[src/rtl/nibble_serializer.sv]
// rtl/nibble_serializer.sv - word-to-nibble feeder with credit tracking for a 4-bit queue
// Optional macro NIBBLE_SER_DEQ_YIELD_EN: yield enq to any coincident consumer dequeue.
module nibble_serializer #(
   parameter int WORD_W = 16,
   parameter int DEPTH  = 4
) (
   input  logic              clk,
   input  logic              nrst,
   input  logic              in_valid,
   output logic              in_ready,
   input  logic [WORD_W-1:0] in_data,
   input  logic              deq_in,
   output logic              enq,
   output logic [3:0]        din,
   output logic              busy,
   output logic [2:0]        occ
);

   localparam int NIBBLES = WORD_W / 4;
   localparam int CNT_W   = $clog2(NIBBLES + 1);

   typedef enum logic {IDLE, SHIFT} state_t;

   state_t            state;
   logic [WORD_W-1:0] shreg;
   logic [WORD_W-1:0] shreg_next;
   logic [CNT_W-1:0]  cnt;
   logic              room;

   assign shreg_next = shreg >> 4;
   assign room       = (occ < 3'(DEPTH));

`ifdef NIBBLE_SER_DEQ_YIELD_EN
   assign enq = (state == SHIFT) && room && !deq_in;
`else
   assign enq = (state == SHIFT) && room;
`endif

   always_ff @(posedge clk or negedge nrst) begin
      if (!nrst) begin
         state    <= IDLE;
         shreg    <= '0;
         cnt      <= '0;
         occ      <= '0;
         din      <= '0;
         in_ready <= 1'b1;
         busy     <= 1'b0;
      end else begin
         // The queue services enq ahead of deq, so a dequeue coincident with enq is dropped.
         if (enq)
            occ <= occ + 3'd1;
         else if (deq_in && (occ != 3'd0))
            occ <= occ - 3'd1;

         case (state)
            IDLE: begin
               if (in_valid && in_ready) begin
                  shreg    <= in_data;
                  din      <= in_data[3:0];
                  cnt      <= CNT_W'(NIBBLES);
                  state    <= SHIFT;
                  in_ready <= 1'b0;
                  busy     <= 1'b1;
               end
            end
            SHIFT: begin
               if (enq) begin
                  shreg <= shreg_next;
                  cnt   <= cnt - CNT_W'(1);
                  // din keeps the last nibble once the word is done.
                  if (cnt == CNT_W'(1)) begin
                     state    <= IDLE;
                     in_ready <= 1'b1;
                     busy     <= 1'b0;
                  end else begin
                     din <= shreg_next[3:0];
                  end
               end
            end
            default: state <= IDLE;
         endcase
      end
   end

endmodule

[config.mk]
export PLATFORM = ihp-sg13g2
export DESIGN_NAME = nibble_serializer
export DESIGN_NICKNAME = d
export VERILOG_FILES = /design/src/rtl/nibble_serializer.sv
export SDC_FILE = /design/constraint.sdc
export NUM_CORES = 1
export LEC_CHECK = 0
export ABC_AREA = 1
export BUFFER_PORTS_ARGS = -buffer_cell sg13g2_buf_2
export CAP_MARGIN = 20
export CORE_MARGIN = 20
export CORE_UTILIZATION = 40
export CTS_CLUSTER_DIAMETER = 60
export DETAILED_ROUTE_END_ITERATION = 10
export PLACE_DENSITY_LB_ADDON = 0.12
export SYNTH_ARGS = -nofsm -noshare
export SYNTH_HDL_FRONTEND = slang
export SYNTH_SLANG_ARGS = --single-unit
[constraint.sdc]
create_clock -name clk -period 0.89 [get_ports clk]
set_clock_uncertainty 0.1 [all_clocks]
set_input_delay 0.0445 -clock clk [delete_from_list [all_inputs] [get_ports clk]]
set_output_delay 0.0445 -clock clk [all_outputs]
set_load 0.05 [all_outputs]
==> results of run 1 <==
[repair_timing]
action	4_1_cts	5_1_grt
setup buffers	4	3
setup endpoints to repair	22	25
hold endpoints to repair	10	0
resized for setup	14	7
hold buffers	10	0
pin swaps	4	2
gates cloned	0	0
[power breakdown]
group	internal [uW]	switching (uW)	total (uW)
Sequential	1490	4.40	1500
Combinational	66.3	60.4	127
Clock	218	244	462
[critical path, cell delays in order (launching register included)]
cell and delay [ps]:
dfrbpq_2 220, inv_8 30, nand3_1 120, buf_1 160, nand2_2 80, nand2_1 60
nand2_1 40
[state kept, by name, indices dropped and copies added (netlist names)]
signal	count
in_ready	1
occ	3
shreg	12
busy	1
cnt	3
state	1
din	4
[cell type report]
cell class / count / area share [%]
clock inverters: 3 / 0.5300
repair buffers: 65 / 22.97
multi-input cells: 101 / 30.04
flip-flops and latches: 25 / 39.87
clock buffers: 5 / 2.356
inverters: 20 / 4.240
[metrics by stage]
stage,utilization (%),hold slack [ps]
detailed placement,49.57,116.0
finish,56.56,10.30
CTS,56.10,0.1256
floorplan,-,41.51
global route,56.56,17.80
global placement,49.57,111.6
[worst max path at each step]
stage,from,endpoint,cells after the start
floorplan,state,shreg[5],8
global placement,state,shreg[8],6
global route,state,shreg[6],6
detailed placement,state,shreg[8],6
CTS,state,shreg[7],6
finish,state,din[2],6
[logic make-up after synthesis]
logic type      Yosys count  share of synthesized area, %
buf+inv                  26                         10.16
compound gates           29                         11.25
mux                       1                        0.7758
simple gates             69                         24.20
xor+xnor                  2                         1.241
flops                    25                         52.37
[layer usage]
layer   vias up  GRT usage, %
Metal5        -             0
Metal4        0             0
Metal3       10         7.341
Metal2      469         11.15
Metal1      628             -
[cells in the final DEF (no fill, tap or decap), drive strengths merged]
cell	count
nand2b	2
inv	23
mux2	1
nand3	9
nand2	39
a21oi	12
nor2	18
dlygate4sd3	10
buf	60
nand3b	1
xnor2	2
dfrbpq	25
o21ai	17
==> summary.md, run 1 <==
| Metric | Value |
|---|---|
| Netlist Area Pre-Place | 2339 um^2 |
| Total area of multi-input combinational cells | 925.3 um^2 |
| Number of global-route vias before repair | 1111 |
| Pwr Total | 2087 uW |
| RSZ-0062 raised after global routing | yes |
| Number of max-capacitance violations reported | 0 |
| Violations in the final reports | negative setup slack |
| Sink of the worst hold path | din[0] |
| Tapcell count | 0 |
| Startpoint of the most critical register-to-register path | state |
| PwrDens | 677.5 nW/um^2 |
| Top cells by area in the synthesized netlist | dfrbpq_1 (52%), nand2_1 (9.0%), o21ai_1 (6.6%) |
| Pin count of the biggest net entering global routing | 9 |
| Total half-perimeter wirelength after legalization and detailed placement | 3242 um |
| Cell taking the most area after synthesis | dfrbpq_1 |
| Number of antenna-violating nets in the routed design | 0 |
| Metal4 wirelength from detailed routing | 47 um |
| Via/cell ratio | 5.055 |
| Routed length on Metal3 | 1846 um |
| Mean instance size in the synthesized netlist | 15.39 um^2 |
| Starting Density | 42.94% |
| Instance area after placement | 2700 um^2 |
| CTS max path bufs | 2 |
| Final setup viols | 13 |
| IR Drop Worst-Case VDD | 6.299 mV |
| Hold path startpoint | in_data[0] |
| Wire length the detailed router placed on Metal2 | 2363 um |
| Class of the most critical setup path | reg -> reg |
| Via count | 1107 |
| Worst slack at placement | -89.92 ps |
| Detailed Routing Iterations Pass 1 | 4 |
| Core Footprint | 5447 um^2 |
| Clk pin slew, worst setup/hold paths | 50 ps |
| Detailed-route wire length | 4257 um |
| Number of distinct library cells after synthesis | 18 |
| Dominant cell by count in the synthesized netlist | nand2_1 |
| Post-route worst setup slack | -24.83 ps |
| Placement Rows | 19 |
| Fin cells | 219 |
| Total area of sequential cells | 1228 um^2 |
| Ratio of cells with drive above 1 in the final layout | 33.33% |
| Clock latency at the later pin of the worst-skew pair | 190 ps |
| Synth Net Count | 172 |
| Period minus WS final | 914.8 ps |
| FF+latch count, synth | 25 |
| Clock tree from TritonCTS | built |
| H-Tree Depth | 2 |
| Maximum net fanout on the critical path | 6 |
| Sink Count | 25 |
| Count of boundary I/O pins | 30 |
| Instance count of the mapped netlist | 152 |
| Required time at the endpoint of the critical path | 870 ps |
| Final count of hold timing violations | 0 |
| Total routing resource utilization after global routing | 4.508% |
| Top routing layer in use | Metal4 |
| Buffers added on ports | 29 |
| First DRT Iteration DRCs | 54 |
| Number of warnings issued by yosys | 1 |
| Die span in x | 116.5 um |
| Reg-to-reg setup timing slack | -20 ps |
| Terminus of the critical flop-to-flop path | din[2] |
| Number of antenna violations at the first check in global routing | 0 |
| Result of the run | finished, violations left |
| Worst r2r path cells | 6 |
| Worst hold path type | in -> reg |
| Net count reported at finish | 238 |
| Count of fill cells added during filler insertion | 336 |
| Tightest Pin Transition | 146.7 ps |
| Fraction of synthesized cell area taken by the top area cell type | 52.37% |
| Sequential area share after synthesis | 52.37% |
| Layout overhead on the synthesized area | 31.73% |
| Most common flop cell mapped by yosys | dfrbpq_1 |
| Residual DRC count | 0 |
| Total congestion overflow after global routing | 0 |
| Floorplan die height | 116.5 um |
| WL per Instance | 19.44 um |
| Endpoint kind of the worst setup timing path | flip-flop |
| Final cycle utilization of the critical path | 102.8% |
| Hold Crit Depth | 5 |
| Clock root cell | buf_4 |
| Global placer's final weighted congestion | 0.5137 |
| Number of placed cells counting well taps | 197 |
| FMAX | 1093 MHz |
| ANT cells | 0 |
| Clock buffers created by TritonCTS | 5 |
| Worst max-slew margin expressed relative to the limit | 94.15% |
| First-pass GRT wire length | 6796 um |
| Non-Filler Cell Area, Final | 3081 um^2 |
| Startpoint type of the worst setup path | flip-flop |
| Max-fanout violation count | 0 |
| Total die area | 13560 um^2 |
| Setup TNS Final | -172.7 ps |
| Number of max-slew violations in the final report | 0 |
| Most instantiated cells after synthesis | nand2_1 (29), dfrbpq_1 (25), inv_1 (17), nor2_1 (17), o21ai_1 (17) |
| Leakage | 0.1638 uW |
| Arrival @ worst endpoint | 890 ps |
No activity file was read; power rests on OpenSTA's default activity.
==> run 2: changes to the inputs <==
Settings changed: ABC_AREA 1 to 0, SETUP_SLACK_MARGIN set to 0.15.
==> run 2 against run 1 <==
Effect of this change: the run still ends with negative setup slack unresolved; fmax shrank 3.6%; worst hold slack gained 26 ps; critical path depth shrank 1; sequential share of layout area shrank 2.1 points; global-route usage grew 0.45 points; first-iteration DRC count shrank 35%; non-clock buffer count grew 11; synthesized cell count shrank 27%; area after synthesis shrank 7.1%; clock-buffer cell count is the same; largest cell class unchanged.
==> summary.md, run 2 <==
| Metric | Value |
|---|---|
| Startpoint type of the worst setup path | flip-flop (unchanged) |
| H-Tree Depth | 2 (unchanged) |
| Total half-perimeter wirelength after legalization and detailed placement | 3051 um (was 3242 um) |
| First DRT Iteration DRCs | 35 (was 54) |
| Final count of hold timing violations | 0 (unchanged) |
| Tapcell count | 0 (unchanged) |
| Instance area after placement | 2607 um^2 (was 2700 um^2) |
| FF+latch count, synth | 25 (unchanged) |
| Total congestion overflow after global routing | 0 (unchanged) |
| Synth Net Count | 131 (was 172) |
| Total area of multi-input combinational cells | 883.6 um^2 (was 925.3 um^2) |
| Core Footprint | 4997 um^2 (was 5447 um^2) |
| Placement Rows | 18 (was 19) |
| ANT cells | 0 (unchanged) |
| CP delay by family, top | simple AND/OR/NAND/NOR gates (unchanged) |
| Worst slack at placement | -48.48 ps (was -89.92 ps) |
| Number of max-capacitance violations reported | 0 (unchanged) |
| FMAX | 1053 MHz (was 1093 MHz) |
| Clock tree from TritonCTS | built (unchanged) |
| Starting Density | 43.46% (was 42.94%) |
| Hold Crit Depth | 3 (was 5) |
| Arrival @ worst endpoint | 900 ps (was 890 ps) |
| Top cells by area in the synthesized netlist | dfrbpq_1 (56%), mux2_1 (14%), o21ai_1 (3.3%) (was dfrbpq_1 (52%), nand2_1 (9.0%), o21ai_1 (6.6%)) |
| Floorplan die height | 113.7 um (was 116.5 um) |
| Buf+Inv Stages, Crit Path | 1 (was 2) |
| Violations in the final reports | negative setup slack (unchanged) |
| Number of global-route vias before repair | 1047 (was 1111) |
| Most instantiated cells after synthesis | dfrbpq_1 (25), mux2_1 (17), inv_1 (10) (was nand2_1 (29), dfrbpq_1 (25), inv_1 (17), nor2_1 (17), o21ai_1 (17)) |
| Number of max-slew violations in the final report | 0 (unchanged) |
| First-pass GRT wire length | 6775 um (was 6796 um) |
| Count of fill cells added during filler insertion | 250 (was 336) |
| Ratio of cells with drive above 1 in the final layout | 36.46% (was 33.33%) |
| Detailed-route wire length | 4433 um (was 4257 um) |
| Net count reported at finish | 211 (was 238) |
| Clk pin slew, worst setup/hold paths | 50 ps (about the same) |
| Post-route worst setup slack | -59.39 ps (was -24.83 ps) |
| Total routing resource utilization after global routing | 4.957% (was 4.508%) |
| Global placer's final weighted congestion | 0.4942 (was 0.5137) |
| Fraction of synthesized cell area taken by the top area cell type | 56.39% (was 52.37%) |
| Non-Filler Cell Area, Final | 3264 um^2 (was 3081 um^2) |
| Via count | 1010 (was 1107) |
| Layout overhead on the synthesized area | 50.29% (was 31.73%) |
| Worst max-slew margin expressed relative to the limit | 92.12% (was 94.15%) |
| Clock buffers created by TritonCTS | 5 (unchanged) |
| Register with the most flip-flops | shreg (unchanged) |
| Result of the run | finished, violations left (unchanged) |
| Clock latency at the later pin of the worst-skew pair | 190 ps (about the same) |
| CTS max path bufs | 2 (unchanged) |
| Number of warnings issued by yosys | 1 (unchanged) |
| RSZ-0062 raised after global routing | yes (unchanged) |
| Number of distinct library cells after synthesis | 23 (was 18) |
| Via/cell ratio | 5.260 (was 5.055) |
| Final cycle utilization of the critical path | 106.7% (was 102.8%) |
| CP max stage delay | 200 ps (was 220 ps) |
| PwrDens | 1663 nW/um^2 (was 677.5 nW/um^2) |
| Leading cell type in the layout, fill and taps excluded | buf_2 (unchanged) |
| Required time at the endpoint of the critical path | 840 ps (was 870 ps) |
| WL per Instance | 23.09 um (was 19.44 um) |
| Max-fanout violation count | 0 (unchanged) |
| Endpoint kind of the worst setup timing path | flip-flop (unchanged) |
| Worst r2r path cells | 5 (was 6) |
| Buffers added on ports | 29 (unchanged) |
| Clock root cell | buf_4 (unchanged) |
| Number of antenna violations at the first check in global routing | 0 (unchanged) |
| Mean instance size in the synthesized netlist | 19.57 um^2 (was 15.39 um^2) |
| Tightest Pin Transition | 197.5 ps (was 146.7 ps) |
| Worst hold path type | in -> reg (unchanged) |
| Cell breakdown of the critical path | nand2b_2 -> inv_8 -> o21ai_1 -> nor2b_2 -> a221oi_1 (was inv_8 -> nand3_1 -> buf_1 -> nand2_2 -> nand2_1 -> nand2_1) |
| Detailed Routing Iterations Pass 1 | 4 (unchanged) |
| Die span in x | 113.7 um (was 116.5 um) |
| Top flop regs | shreg: 12 flops, din: 4 flops (unchanged) |
| Dominant cell by count in the synthesized netlist | dfrbpq_1 (was nand2_1) |
| Residual DRC count | 0 (unchanged) |
| Class of the most critical setup path | reg -> reg (unchanged) |
| Slowest library cell on the worst path | dfrbpq_2 (unchanged) |
| Sequential area share after synthesis | 56.39% (was 52.37%) |
| Total die area | 12920 um^2 (was 13560 um^2) |
| Netlist Area Pre-Place | 2172 um^2 (was 2339 um^2) |
| Sink Count | 25 (unchanged) |
| Number of antenna-violating nets in the routed design | 0 (unchanged) |
| Maximum net fanout on the critical path | 7 (was 6) |
| Leakage | 0.1355 uW (was 0.1638 uW) |
| Instance count on the critical path | 5 (was 6) |
| Count of boundary I/O pins | 30 (unchanged) |
| Most common flop cell mapped by yosys | dfrbpq_1 (unchanged) |
| Final setup viols | 23 (was 13) |
| Period minus WS final | 949.4 ps (was 914.8 ps) |
| Top library cells by usage in the layout, fill and taps aside | buf_2 (34), dfrbpq_1 (21), buf_1 (19) (was buf_2 (32), nand2_1 (23), dfrbpq_1 (23)) |
| Cell taking the most area after synthesis | dfrbpq_1 (unchanged) |
| Number of flip-flops under the largest register name | 12 (unchanged) |
| Pin count of the biggest net entering global routing | 9 (unchanged) |
| Instance count of the mapped netlist | 111 (was 152) |
| Total area of sequential cells | 1232 um^2 (was 1228 um^2) |
| IR Drop Worst-Case VDD | 16.34 mV (was 6.299 mV) |
run 2: cell count changes after synthesis, moves of 7 or more:
cell / previous run / this run
nand2_1: 29 / 9
mux2_1: 1 / 17
nand2_2: 10 / 0
nor2_1: 17 / 8
o21ai_1: 17 / 8
a21oi_1: 12 / 4
nand3_1: 9 / 1
inv_1: 17 / 10
run 2: repair_timing:
action                                  4_1_cts  5_1_grt
endpoints found under the setup margin       28       30
pin swaps                                     5        7
resized for setup                            23       18
setup buffers                                12        5
hold buffers                                 10        0
endpoints found under the hold margin        13        0
run 2: cell type report:
class | instances | share of cell area (%)
Clock buffer | 5 | 2.223
Multi-Input combinational cell | 72 | 27.07
Timing Repair Buffer | 76 | 30.07
Clock inverter | 3 | 0.5003
Sequential cell | 25 | 37.74
Inverter | 11 | 2.390
run 2: worst paths after layout:
check                                start         to  slack, ps
worst max-delay path                occ[2]     din[1]        -60
worst min-delay path            in_data[7]   shreg[7]         40
worst max register to register      occ[2]     din[1]        -60
worst min register to register   shreg[13]  shreg[13]        200
max in group asynchronous             nrst   shreg[7]        250
min in group asynchronous             nrst  shreg[11]         70
run 2: through the flow:
step	TNS (ps)	hold slack [ps]	cells	utilization (%)	total power (uW)
after floorplan	-2819	40.07	111	-	3645
after global placement	-111.4	105.1	157	52.18	4191
after detailed placement	-321.3	112.1	157	52.18	4239
after CTS	-389.6	15.05	187	61.58	5049
after global routing	-2178	24.49	192	65.32	5698
final	-876.1	36.77	192	65.32	5429
run 2: cell families (layout without fill, tap and decap cells):
| group | count (synthesis) | after routing | synth area share, % |
|---|---|---|---|
| and+or+nand+nor | 33 | 33 | 13.37 |
| buffers and inverters | 14 | 95 | 4.846 |
| DFF | 25 | 25 | 56.39 |
| xor gates and xnor gates | 1 | 1 | 0.6683 |
| AOI/OAI and AO/OA | 21 | 21 | 10.52 |
| muxes | 17 | 17 | 14.20 |
run 2: power by group:
group / total (uW) / internal [uW] / switching [uW]
registers: 2350 / 2160 / 197
clock network: 461 / 218 / 243
logic: 2620 / 1450 / 1160
run 2: layer usage:
layer	global-route usage, %	wire (um)
Metal5	0	0
Metal4	0	81
Metal3	7.212	1863
Metal2	13.41	2487
run 2: tightest hold or removal path, cell delays in order:
cell and delay [ps]:
buf_2 50, mux2_1 90, mux2_1 90
